--- src/rtl/sop_pkg.sv ---
// Shared types and helpers for the sum-of-products MAC: FSM states,
// accumulator sizing and product extension.
package sop_pkg;

  typedef enum logic [1:0] {
    ACCUM = 2'd0,
    DRAIN = 2'd1,
    DONE  = 2'd2
  } state_t;

  // Wide enough to add TERMS full-width products without wrapping.
  function automatic int acc_width(input int w, input int t);
    return 2 * w + $clog2(t);
  endfunction

  // Extends a pw-bit product to 64 bits: sign-extends when sgn is set,
  // zero-extends otherwise.
  function automatic logic [63:0] ext_prod(input logic [63:0] p, input int pw, input bit sgn);
    logic [63:0] r;
    r = p;
    for (int i = 0; i < 64; i++) begin
      if (i >= pw) r[i] = sgn & p[pw-1];
    end
    return r;
  endfunction

endpackage

--- src/rtl/sop_mult_stage.sv ---
// Registered multiplier: captures a*b at full 2*WIDTH width on load and
// flags it with prod_v for exactly one cycle.
module sop_mult_stage #(
  parameter int WIDTH  = 4,
  parameter int SIGNED = 0
) (
  input  logic               clk,
  input  logic               rst,
  input  logic               clear,
  input  logic [WIDTH-1:0]   a,
  input  logic [WIDTH-1:0]   b,
  input  logic               load,
  output logic [2*WIDTH-1:0] prod_q,
  output logic               prod_v
);

  localparam int PW = 2 * WIDTH;

  logic [PW-1:0] ax;
  logic [PW-1:0] bx;
  logic [PW-1:0] prod_d;

  // Extending both operands to PW first makes the truncated product
  // correct for two's-complement as well as unsigned operands.
  always_comb begin
    ax = '0;
    bx = '0;
    if (SIGNED != 0) begin
      ax = {{WIDTH{a[WIDTH-1]}}, a};
      bx = {{WIDTH{b[WIDTH-1]}}, b};
    end else begin
      ax = {{WIDTH{1'b0}}, a};
      bx = {{WIDTH{1'b0}}, b};
    end
    prod_d = ax * bx;
  end

  always_ff @(posedge clk) begin
    if (rst) begin
      prod_q <= '0;
      prod_v <= 1'b0;
    end else if (clear) begin
      prod_v <= 1'b0;
    end else begin
      prod_v <= load;
      if (load) prod_q <= prod_d;
    end
  end

endmodule

--- src/rtl/sop_mac.sv ---
// Sequential sum-of-products engine: accepts TERMS operand pairs, multiplies
// each in a registered stage and presents one accumulated sum per batch.
module sop_mac
  import sop_pkg::*;
#(
  parameter  int WIDTH  = 4,
  parameter  int TERMS  = 4,
  parameter  int SIGNED = 0,
  localparam int ACC_W  = acc_width(WIDTH, TERMS),
  localparam int CNT_W  = $clog2(TERMS + 1)
) (
  input  logic             clk,
  input  logic             rst,
  input  logic             clear,
  input  logic             in_valid,
  output logic             in_ready,
  input  logic [WIDTH-1:0] a,
  input  logic [WIDTH-1:0] b,
  output logic             out_valid,
  input  logic             out_ready,
  output logic [ACC_W-1:0] sum,
  output logic [CNT_W-1:0] term_cnt,
  output logic [1:0]       state_dbg
);

  localparam int PW = 2 * WIDTH;

  // Handshake: a transfer happens on a rising edge where valid & ready are
  // both high; the source holds its data until then, and ready never waits
  // on valid in the same cycle.

  state_t          state;
  logic [ACC_W-1:0] acc;
  logic [PW-1:0]   prod_q;
  logic            prod_v;
  logic [ACC_W-1:0] prod_ext;
  logic            accept;

  assign in_ready  = (state == ACCUM);
  assign accept    = in_valid & in_ready;
  assign sum       = acc;
  assign state_dbg = state;
  assign prod_ext  = ACC_W'(ext_prod(64'(prod_q), PW, SIGNED != 0));

  sop_mult_stage #(
    .WIDTH (WIDTH),
    .SIGNED(SIGNED)
  ) u_mult (
    .clk   (clk),
    .rst   (rst),
    .clear (clear),
    .a     (a),
    .b     (b),
    .load  (accept),
    .prod_q(prod_q),
    .prod_v(prod_v)
  );

  always_ff @(posedge clk) begin
    if (rst || clear) begin
      state     <= ACCUM;
      acc       <= '0;
      term_cnt  <= '0;
      out_valid <= 1'b0;
    end else begin
      if (prod_v) acc <= acc + prod_ext;
      case (state)
        ACCUM: begin
          if (accept) begin
            term_cnt <= term_cnt + 1'b1;
            if (term_cnt == CNT_W'(TERMS - 1)) state <= DRAIN;
          end
        end
        DRAIN: begin
          // The final product lands in acc on this same edge.
          state     <= DONE;
          out_valid <= 1'b1;
        end
        DONE: begin
          if (out_ready) begin
            state     <= ACCUM;
            out_valid <= 1'b0;
            acc       <= '0;
            term_cnt  <= '0;
          end
        end
        default: state <= ACCUM;
      endcase
    end
  end

endmodule

--- config.mk ---
export PLATFORM = asap7
export DESIGN_NAME = sop_mac
export DESIGN_NICKNAME = d
export VERILOG_FILES = /design/src/rtl/sop_pkg.sv /design/src/rtl/sop_mult_stage.sv /design/src/rtl/sop_mac.sv
export SDC_FILE = /design/constraint.sdc
export NUM_CORES = 1
export LEC_CHECK = 0
export CORE_MARGIN = 1
export CORE_UTILIZATION = 35
export CORNER = BC
export CTS_CLUSTER_SIZE = 24
export DETAILED_ROUTE_END_ITERATION = 6
export DONT_BUFFER_PORTS = 1
export PLACE_DENSITY = 0.53
export SYNTH_ARGS = -nofsm -noshare
export SYNTH_HDL_FRONTEND = slang
export SYNTH_SLANG_ARGS = --single-unit
--- constraint.sdc ---
# times in ps, capacitances in fF
create_clock -name clk -period 486 [get_ports clk]
set_input_delay 24.3 -clock clk [delete_from_list [all_inputs] [get_ports clk]]
set_output_delay 24.3 -clock clk [all_outputs]
set_load 1 [all_outputs]
==> results of run 1 <==
==> per-stage QoR <==
stage / std cells / total power (uW) / hold slack [ps] / worst slack, ps
floorplan: 238 / 135 / 22.1 / 192
global placement: 292 / 134 / 23.1 / 201
detailed placement: 292 / 134 / 22.9 / 198
CTS: 299 / 195 / 1.17 / 225
global route: 299 / 199 / 0.719 / 216
finish: 299 / 193 / 1.53 / 224
==> registers in the layout (all words and copies together), names as in the netlist <==
name,flops
term_cnt,3
u_mult.prod_q,8
state_dbg,2
out_valid,1
sum,10
u_mult.prod_v,1
==> final cells by class <==
type,count,area [um2],share of cell area
tap,66,1.92,0.0632
clock buffer,4,0.656,0.0215
sequential,25,7.29,0.239
multi-input combinational,167,18.9,0.620
inverter,34,1.49,0.0488
timing repair buffer,3,0.219,0.00718
==> cells by family (layout without fill, tap and decap cells) <==
group                      after synthesis  after routing  synth area share
and+or+nand+nor                         77             77             0.241
buffers and inverters                   46             41            0.0953
xor gates and xnor gates                19             19             0.108
adders and majority gates               11             11            0.0625
AOI/OAI and AO/OA                       60             60             0.241
DFF                                     25             25             0.252
==> worst max-delay path: stages, from the launching register on <==
cell      delay, ps
DFFHQNx1         53
NOR2x1           15
FAx1             20
INVx1            14
FAx1             22
MAJx2            25
AO21x1           17
OA211x2          28
OR4x1            31
AOI21x1           9
OA21x2           16
==> cell usage in the layout (no fill, tap or decap) <==
cell      instances
AND2x2           16
AND3x1           14
AND4x1            2
AND4x2            2
AND5x1            1
AO21x1           14
AO21x2            1
AO221x1           2
AO22x1            1
AO22x2            1
AO31x2            1
AO32x1            1
AOI211x1          1
AOI21x1           2
AOI22x1           1
BUFx2             6
BUFx24            1
DFFHQNx1         25
FAx1              5
INVx1            34
MAJx2             6
NAND2x1          16
NOR2x1            9
NOR3x1            1
OA211x2          13
OA21x2            8
OA222x2           1
OA22x2            2
OA31x2            1
OAI21x1          10
OR2x2             2
OR2x4             1
OR3x1            12
OR4x1             1
XNOR2x1           5
XNOR2x2          13
XOR2x2            1
==> layer usage <==
| metal | routed length (um) | track usage |
|---|---|---|
| M2 | 194 | 0.102 |
| M3 | 210 | 0.0924 |
| M4 | 37 | 0.0161 |
| M5 | 16 | 0.0137 |
| M6 | 0 | 0 |
| M7 | 0 | 0 |
==> power groups by stage <==
stage               Combinational (uW)  Sequential, uW  Clock, uW
CTS                               46.9            84.8       63.2
floorplan                         49.2            85.7          0
global route                      48.6            85.2       64.9
global placement                  46.1            87.7          0
finish                            46.5            84.8       61.6
detailed placement                46.1            87.7          0
==> how the worst max path moves through the flow <==
stage | start | to | slack (ps) | depth (start not counted)
after floorplan | a[2] | u_mult.prod_q[6] | 192 | 11
after global placement | a[2] | u_mult.prod_q[6] | 201 | 10
after detailed placement | a[2] | u_mult.prod_q[6] | 198 | 10
after CTS | u_mult.prod_q[0] | sum[7] | 225 | 10
after global routing | u_mult.prod_q[0] | sum[7] | 216 | 10
final | u_mult.prod_q[0] | sum[7] | 224 | 10
==> what timing repair did <==
item	4_1_cts	5_1_grt
resized for setup	0	0
hold buffers	3	0
endpoints found under the hold margin	6	0
==> Yosys cell counts (all sizes together) <==
| master | count | share of area |
|---|---|---|
| OR4 | 1 | 0.0035 |
| AOI22 | 1 | 0.0050 |
| OA222 | 1 | 0.0060 |
| AND3 | 14 | 0.042 |
| XNOR2 | 18 | 0.10 |
| OA21 | 8 | 0.028 |
| DFFHQN | 25 | 0.25 |
| AOI211 | 1 | 0.0060 |
| BUF | 12 | 0.044 |
| OR2 | 3 | 0.010 |
| AO21 | 15 | 0.046 |
| AO22 | 2 | 0.0096 |
| OA211 | 13 | 0.052 |
| NAND2 | 16 | 0.048 |
| AND5 | 1 | 0.0040 |
| NOR2 | 9 | 0.027 |
| OA22 | 2 | 0.010 |
| AND4 | 4 | 0.015 |
| NOR3 | 1 | 0.0055 |
| MAJ | 6 | 0.027 |
| FA | 5 | 0.035 |
| OAI21 | 10 | 0.040 |
| XOR2 | 1 | 0.0055 |
| INV | 34 | 0.051 |
| AO32 | 1 | 0.0040 |
| AO31 | 1 | 0.0081 |
| AND2 | 16 | 0.048 |
| OR3 | 12 | 0.036 |
| AOI21 | 2 | 0.0081 |
| OA31 | 1 | 0.0076 |
| AO221 | 2 | 0.010 |
==> results.md, run 1 <==
- Worst hold endpoint: state_dbg[1]
- Area Growth Syn to Fin: 5.29%
- Final Setup Violations: 0
- N_diodes: 0
- Setup TNS: 0 ps
- Drt first pass iters: 2
- Initial core utilization: 0.360
- Internal: 142 uW
- Routed vias: 1848
- Switching Fraction: 0.265
- Power Density: about 6300 nW/um2
- Unique masters post-synth: 38
- Switch Pwr: 51.1 uW
- Fraction of layout cells with a size suffix above 1: 0.326
- CTS Buf Count: 3
- Detailed Place HPWL: 373 um
- Period minus WS final: 262 ps
- Outcome: finished clean
- Largest net degree at the start of global routing: 16
- I/O pins: 30
- Final weighted congestion in routability-driven placement: 0.533
- Worst rel slew slack: 0.740
- Chip height: between 10 and 15 um
- FP Rows: 33
- Yosys Warn Count: 1
- Htree depth: 1
- Die width: 11.1 um
- Gr usage total: 0.0461
- First-pass GRT wire length: 764 um
- Synthesized Nets: around 260
- I/O Buffers: 0
- Leakage: 0.0199 uW
- Worst Skew: 4.13 ps
- Comb power frac: 0.241
- Cells after synthesis: 238
- Required @ worst endpoint: 516 ps
- Hold Startpoint: out_ready
- Die ar.: 123 um2
- # fillers: a little over 400
- Worst R2R Path Depth: 10
- Reg-to-reg slack, setup: 224 ps
- Flop pwr share: 0.440
- Min-Delay Path Class: in -> reg
- DRC: 0
- Arrival @ worst endpoint: 291 ps
- RSZ-0062 raised after global routing: no
- Critical R2R Capture: sum[7]
- Max Cap Viol: 0
- Area of the core: 80.4 um2
- Max Freq: roughly 3.8 GHz
- Final hold violation count: 0
- CP endpoint kind: register
- 1st-iter DRT viols: 21
- Final Cell Area: 30.5 um2
- Worst skew pair latency: 38 ps
- ANT nets after route: 0
- Final Core Density: 0.379
- Clock sink count: 25
- Vias in the first global route: 1720
- Final Max Tran Viols: 0
- Routed WL: 459 um
- Clock power share: 0.319
- CTS clk-pin slew, worst paths: 35 ps
- Worst Path Max Fanout: 4
- Critical path class: reg -> reg
- Placed cell areas: 29.6 um2
- Cells on Worst Hold Path: 3
- Period utilization: 0.538
- Post-CTS setup buffers: 0
- CP startpoint kind: register
- Syn avg cell area: between 0.1 and 0.15 um2
- Post-Synthesis Cell Area: 28.9 um2
- Layout net count: 252
- CTS root buf: BUFx2
- Peak supply drop: 0.00189 V
- Max clock buf depth: 2
- Flops & latches, synth: 25
- Seq/Total Area, Yosys: 0.252
- TritonCTS clock tree: done
- Vias per std cell: 6.18
- FF-to-FF Start: u_mult.prod_q[0]
- Total global routing overflow: 0
- Worst Max-Slew Pin Slew: 83.3 ps
- Drt wl/cell: 1.54 um
No activity file was read; power rests on OpenSTA's default activity.
==> run 2, diff against run 1 <==
==> constraint.sdc (replaced) <==
# times in ps, capacitances in fF
create_clock -name clk -period 250 [get_ports clk]
set_input_delay 12.5 -clock clk [delete_from_list [all_inputs] [get_ports clk]]
set_output_delay 12.5 -clock clk [all_outputs]
set_load 1 [all_outputs]
==> results.md, run 2 (same netlist as run 1, synthesis figures left out) <==
- Vias in the first global route: 1854
- Max Freq: 4.12 GHz
- Critical-path cell list: NOR2x1 > FAx1 > INVx1 > FAx1 > MAJx2 > AO21x1 > OA211x2 > OR4x1 > AOI21x1 > OA21x2
- Final Setup Violations: 0
- Period utilization: 0.971
- Die ar.: 123 um2
- Most used cell, CP: FAx1
- Setup TNS: 0 ps
- CP startpoint kind: register
- Clock power share: 0.258
- WHS: 2.68 ps
- Final Max Tran Viols: 0
- Detailed Place HPWL: 380 um
- Total global routing overflow: 0
- Drt wl/cell: 1.50 um
- Slowest-stage cell, CP: DFFHQNx1
- 1st-iter DRT viols: 59
- Peak supply drop: 0.00240 V
- Clock sink count: 25
- Routed vias: 1962
- Worst Path Max Fanout: 2
- Power Density: 11100 nW/um2
- Worst Max-Slew Pin Slew: 84.2 ps
- Leakage: 0.0217 uW
- Switching Fraction: 0.279
- Layout net count: between 200 and 300
- CTS root buf: BUFx2
- CP endpoint kind: register
- Area Growth Syn to Fin: 10.6%
- ANT nets after route: 0
- Final weighted congestion in routability-driven placement: 0.523
- Chip height: between 10 and 15 um
- TritonCTS clock tree: done
- Max reg flops: 10
- I/O pins: 30
- Required @ worst endpoint: 280 ps
- I/O Buffers: 0
- Max Cap Viol: 0
- N_diodes: 0
- Initial core utilization: 0.360
- FP Rows: 33
- Largest net degree at the start of global routing: 15
- Area of the core: ~80 um2
- Drt first pass iters: 4
- Internal: 256 uW
- Max incr delay on CP: 44 ps
- Worst Skew: 3.28 ps
- First-pass GRT wire length: just over 800 um
- Routed WL: 480 um
- Commonest non-fill, non-tap cells in the layout: 34 x INVx1, 25 x DFFHQNx1, 16 x NAND2x1, 16 x BUFx2, 15 x AND2x2
- Most common cell after layout, fill and taps aside: INVx1
- Fraction of layout cells with a size suffix above 1: 0.382
- Worst rel slew slack: 0.737
- Vias per std cell: about 6
- Htree depth: 1
- Final hold violation count: 0
- Flop pwr share: 0.462
- Period minus WS final: 243 ps
- Outcome: finished clean
- Worst skew pair latency: about 37 ps
- Die width: about 11 um
- Arrival @ worst endpoint: between 200 and 300 ps
- DRC: 0
- # fillers: 439
- Multi-input combinational cell area: ~19 um2
- Register Area: about 7.3 um2
- Gr usage total: 0.0500
- Comb power frac: 0.280
- Min-Delay Path Class: in -> reg
- Switch Pwr: 98.9 uW
- Max clock buf depth: 2
- CTS clk-pin slew, worst paths: 32 ps
- CTS Buf Count: 3
- Critical path class: reg -> reg
-- run 2: cell type report --
cell class,instances,share of cell area
multi-input combinational,167,0.592
sequential,25,0.228
tap,66,0.0601
timing repair buffer,24,0.0597
inverter,34,0.0465
clock buffer,4,0.0141
-- run 2: repair_timing --
action                                  CTS  global route
endpoints found under the hold margin    11             0
resized for setup                         0             0
endpoints found under the setup margin    0             1
setup buffers                             0             2
hold buffers                             13             0
-- run 2: critical path, delay by kind of cell (launching register included) --
| family | cells | cell delay, ps |
|---|---|---|
| AOI/OAI and AO/OA | 4 | 71 |
| buffers and inverters | 1 | 15 |
| adders and majority gates | 3 | 61 |
| DFF | 1 | 44 |
| and+or+nand+nor | 2 | 44 |
-- run 2: path summary, 6_finish.rpt --
kind          startpoint                to  slack [ps]  depth (start not counted)
max               sum[0]            sum[7]           7                         10
min reg2reg  term_cnt[2]      state_dbg[0]          41                          1
max reg2reg       sum[0]            sum[7]           7                         10
min                 a[3]  u_mult.prod_q[6]           3                          4
-- run 2: per-layer routing --
| metal | GRT usage | routed length (um) |
|---|---|---|
| M5 | 0.0140 | 15 |
| M6 | 0 | 0 |
| M4 | 0.0148 | 38 |
| M3 | 0.0961 | 222 |
| M2 | 0.119 | 204 |
| M7 | 0 | 0 |
-- run 2: power by group through the flow --
stage | Sequential [uW] | Combinational (uW) | Clock, uW
after global routing | 165 | 105 | 96.1
after CTS | 164 | 99.6 | 93.1
after floorplan | 167 | 96.3 | 0
after global placement | 170 | 94.2 | 0
after detailed placement | 170 | 94.4 | 0
final | 164 | 99.3 | 91.3
-- run 2: per-stage QoR --
step | total power (uW) | util | std cells | cell area (um2) | setup WS (ps)
5_1_grt | 366 | 0.398 | 320 | 32.0 | -0.292
2_1_floorplan | 263 | - | 238 | 29.1 | -18.1
6_report | 355 | 0.398 | 320 | 32.0 | 7.26
4_1_cts | 357 | 0.396 | 318 | 31.8 | 6.44
3_5_place_dp | 264 | 0.379 | 301 | 30.4 | 2.71
3_3_place_gp | 264 | 0.379 | 301 | 30.4 | 5.70
==> run 3, diff against run 2 <==
--- a/config.mk
+++ b/config.mk
@@ -5,6 +5,7 @@
 export SDC_FILE = /design/constraint.sdc
 export NUM_CORES = 1
 export LEC_CHECK = 0
+export ABC_AREA = 1
 export CORE_MARGIN = 1
 export CORE_UTILIZATION = 35
 export CORNER = BC
==> results.md, run 3 <==
- Power Density: 10700 nW/um2
- Worst rel slew slack: 0.675
- Finished Layout Cells: 331
- Detailed Place HPWL: 384 um
- Main flop type after synthesis: DFFHQNx1
- Commonest non-fill, non-tap cells in the layout: 40 x INVx1, 32 x NAND2x1, 29 x NOR2x1, 25 x DFFHQNx1, 19 x OA21x2
- Chip height: 11.1 um
- CTS Buf Count: 3
- Worst skew pair latency: 37 ps
- Area share of the leading cell type in the synthesized netlist: 0.254
- Worst Max-Slew Pin Slew: between 100 and 150 ps
- Final Power: 340 uW
- Crit path from: a[1]
- Drt first pass iters: 2
- CTS clk-pin slew, worst paths: ~30 ps
- Post-Synthesis Cell Area: 28.8 um2
- Hold Startpoint: rst
- Arrival @ worst endpoint: 248 ps
- ANT nets after route: 0
- DRC: 0
- Most common cell after layout, fill and taps aside: INVx1
- Routed WL: roughly 450 um
- Synth cell count leaders: 40 x INVx1, 32 x NAND2x1, 29 x NOR2x1, 25 x DFFHQNx1, 19 x OA21x2
- CP startpoint kind: input pin
- Max Freq: 4.54 GHz
- Cells after synthesis: 249
- First-pass GRT wire length: 771 um
- Post-synthesis cell type with the largest combined area: DFFHQNx1
- Layout net count: 284
- FF-to-FF Start: u_mult.prod_q[0]
- Unique masters post-synth: 25
- Largest net degree at the start of global routing: 14
- CTS root buf: BUFx2
- Asr flop ratio synth: 0
- Die ar.: 122 um2
- I/O pins: 30
- Final weighted congestion in routability-driven placement: 0.520
- Synthesized Nets: 267
- Period utilization: 0.881
- Count leader, synth: INVx1
- Vias per std cell: 5.46
- Final Setup Violations: 0
- RSZ-0062 raised after global routing: no
- Max Cap Viol: 0
- Initial core utilization: 0.358
- Total global routing overflow: 0
- FP Rows: 33
- M4 wire len: 42 um
- Leakage: 0.0205 uW
- Critical path class: in -> reg
- Seq/Total Area, Yosys: 0.254
- Yosys Warn Count: 1
- Clock power share: 0.199
- N_diodes: 0
- Switching Fraction: 0.326
- Peak supply drop: roughly 0.0021 V
- Drt wl/cell: 1.36 um
- Routed vias: 1808
- Final hold violation count: 0
- Die width: 11.1 um
- Max clock buf depth: 2
- Worst Path Max Fanout: 6
- Area of the core: 80.4 um2
- Syn avg cell area: 0.115 um2
- CP endpoint kind: register
- Gr usage total: 0.0475
- Outcome: finished clean
- Flops & latches, synth: 25
- Period minus WS final: 220 ps
- Wire length on M3: 203 um
- M2 wire length: 186 um
- Vias in the first global route: 1805
- Fraction of layout cells with a size suffix above 1: 0.283
- 1st-iter DRT viols: 36
- Comb power frac: 0.324
- Flop pwr share: 0.477
- Max reg flops: 10
- Post-CTS setup buffers: 0
- Htree depth: 1
- Final Max Tran Viols: 0
- Clock sink count: 25
- Min-Delay Path Class: in -> reg
- Area Growth Syn to Fin: 10.2%
- Worst Skew: 2.50 ps
- Synth top area cells: DFFHQNx1 25%, NAND2x1 9.7%, NOR2x1 8.8%
- TritonCTS clock tree: done
- Required @ worst endpoint: 278 ps
- Switch Pwr: about 110 uW
- Internal: 229 uW
- I/O Buffers: 0
- Placed cell count: 314
-- run 3: changes by cell type after synthesis, sizes merged, moves of 12 or more --
cell / previous run / this run
XNOR2: 18 / 2
OR3: 12 / 0
NOR2: 9 / 30
NAND2: 16 / 34
AOI21: 2 / 14
XOR2: 1 / 17
-- run 3: metrics by stage --
step | setup slack, ps | area (um2) | utilization | hold slack (ps) | setup TNS (ps)
floorplan | 3.65 | 28.8 | - | 13.8 | 0
global placement | -10.1 | 30.5 | 0.379 | 15.0 | -13.9
detailed placement | -16.6 | 30.5 | 0.379 | 15.1 | -26.4
CTS | 28.6 | 31.7 | 0.394 | 0.300 | 0
global route | 21.2 | 31.7 | 0.394 | 1.17 | 0
finish | 29.8 | 31.7 | 0.394 | 0.413 | 0
-- run 3: path summary, 6_finish.rpt --
check	to	slack (ps)	depth (start not counted)
worst min register to register	sum[9]	42	1
worst max register to register	sum[7]	41	9
worst min-delay path	term_cnt[1]	0.4	2
worst max-delay path	u_mult.prod_q[6]	30	12
-- run 3: kinds of logic (layout without fill, tap and decap cells) --
family	after synthesis	in the layout	share of synthesized area
DFF	25	25	0.254
xor gates and xnor gates	19	19	0.108
and+or+nand+nor	90	90	0.282
AOI/OAI and AO/OA	62	62	0.233
adders and majority gates	5	5	0.0355
buffers and inverters	48	64	0.0877
-- run 3: area by class of cell --
type,instances,area [um2]
clock buffers,4,0.292
fillers,421,48.7
inverters,42,1.87
multi-input cells,176,18.9
flip-flops and latches,25,7.29
well taps,66,1.92
repair buffers,18,1.39
-- run 3: power by group through the flow --
stage / clock, uW / combinational, uW / sequential, uW
2_1_floorplan: 0 / 104 / 167
3_3_place_gp: 0 / 106 / 168
3_5_place_dp: 0 / 106 / 168
4_1_cts: 69.7 / 112 / 162
5_1_grt: 72.9 / 116 / 163
6_report: 67.7 / 110 / 162
-- run 3: critical path: stages --
cell     delay [ps]
NAND2x2           9
NOR2x2           10
NOR2x1            9
XOR2x2           22
FAx1             86
INVx1            22
FAx1             15
INVx1            20
OAI21x1          12
AOI21x1          11
AOI21x1           9
AOI21x1           9
-- run 3: layer usage --
layer,vias to the layer above,part of all wire,GRT usage
M7,-,0,0
M2,929,0.41,0.105
M6,0,0,0
M5,0,0.036,0.0113
M1,802,-,-
M4,14,0.094,0.0250
M3,63,0.45,0.0913
-- run 3: repair_timing --
item | CTS | global route
hold endpoints to repair | 12 | 0
gates resized for setup | 0 | 0
hold buffers | 13 | 0
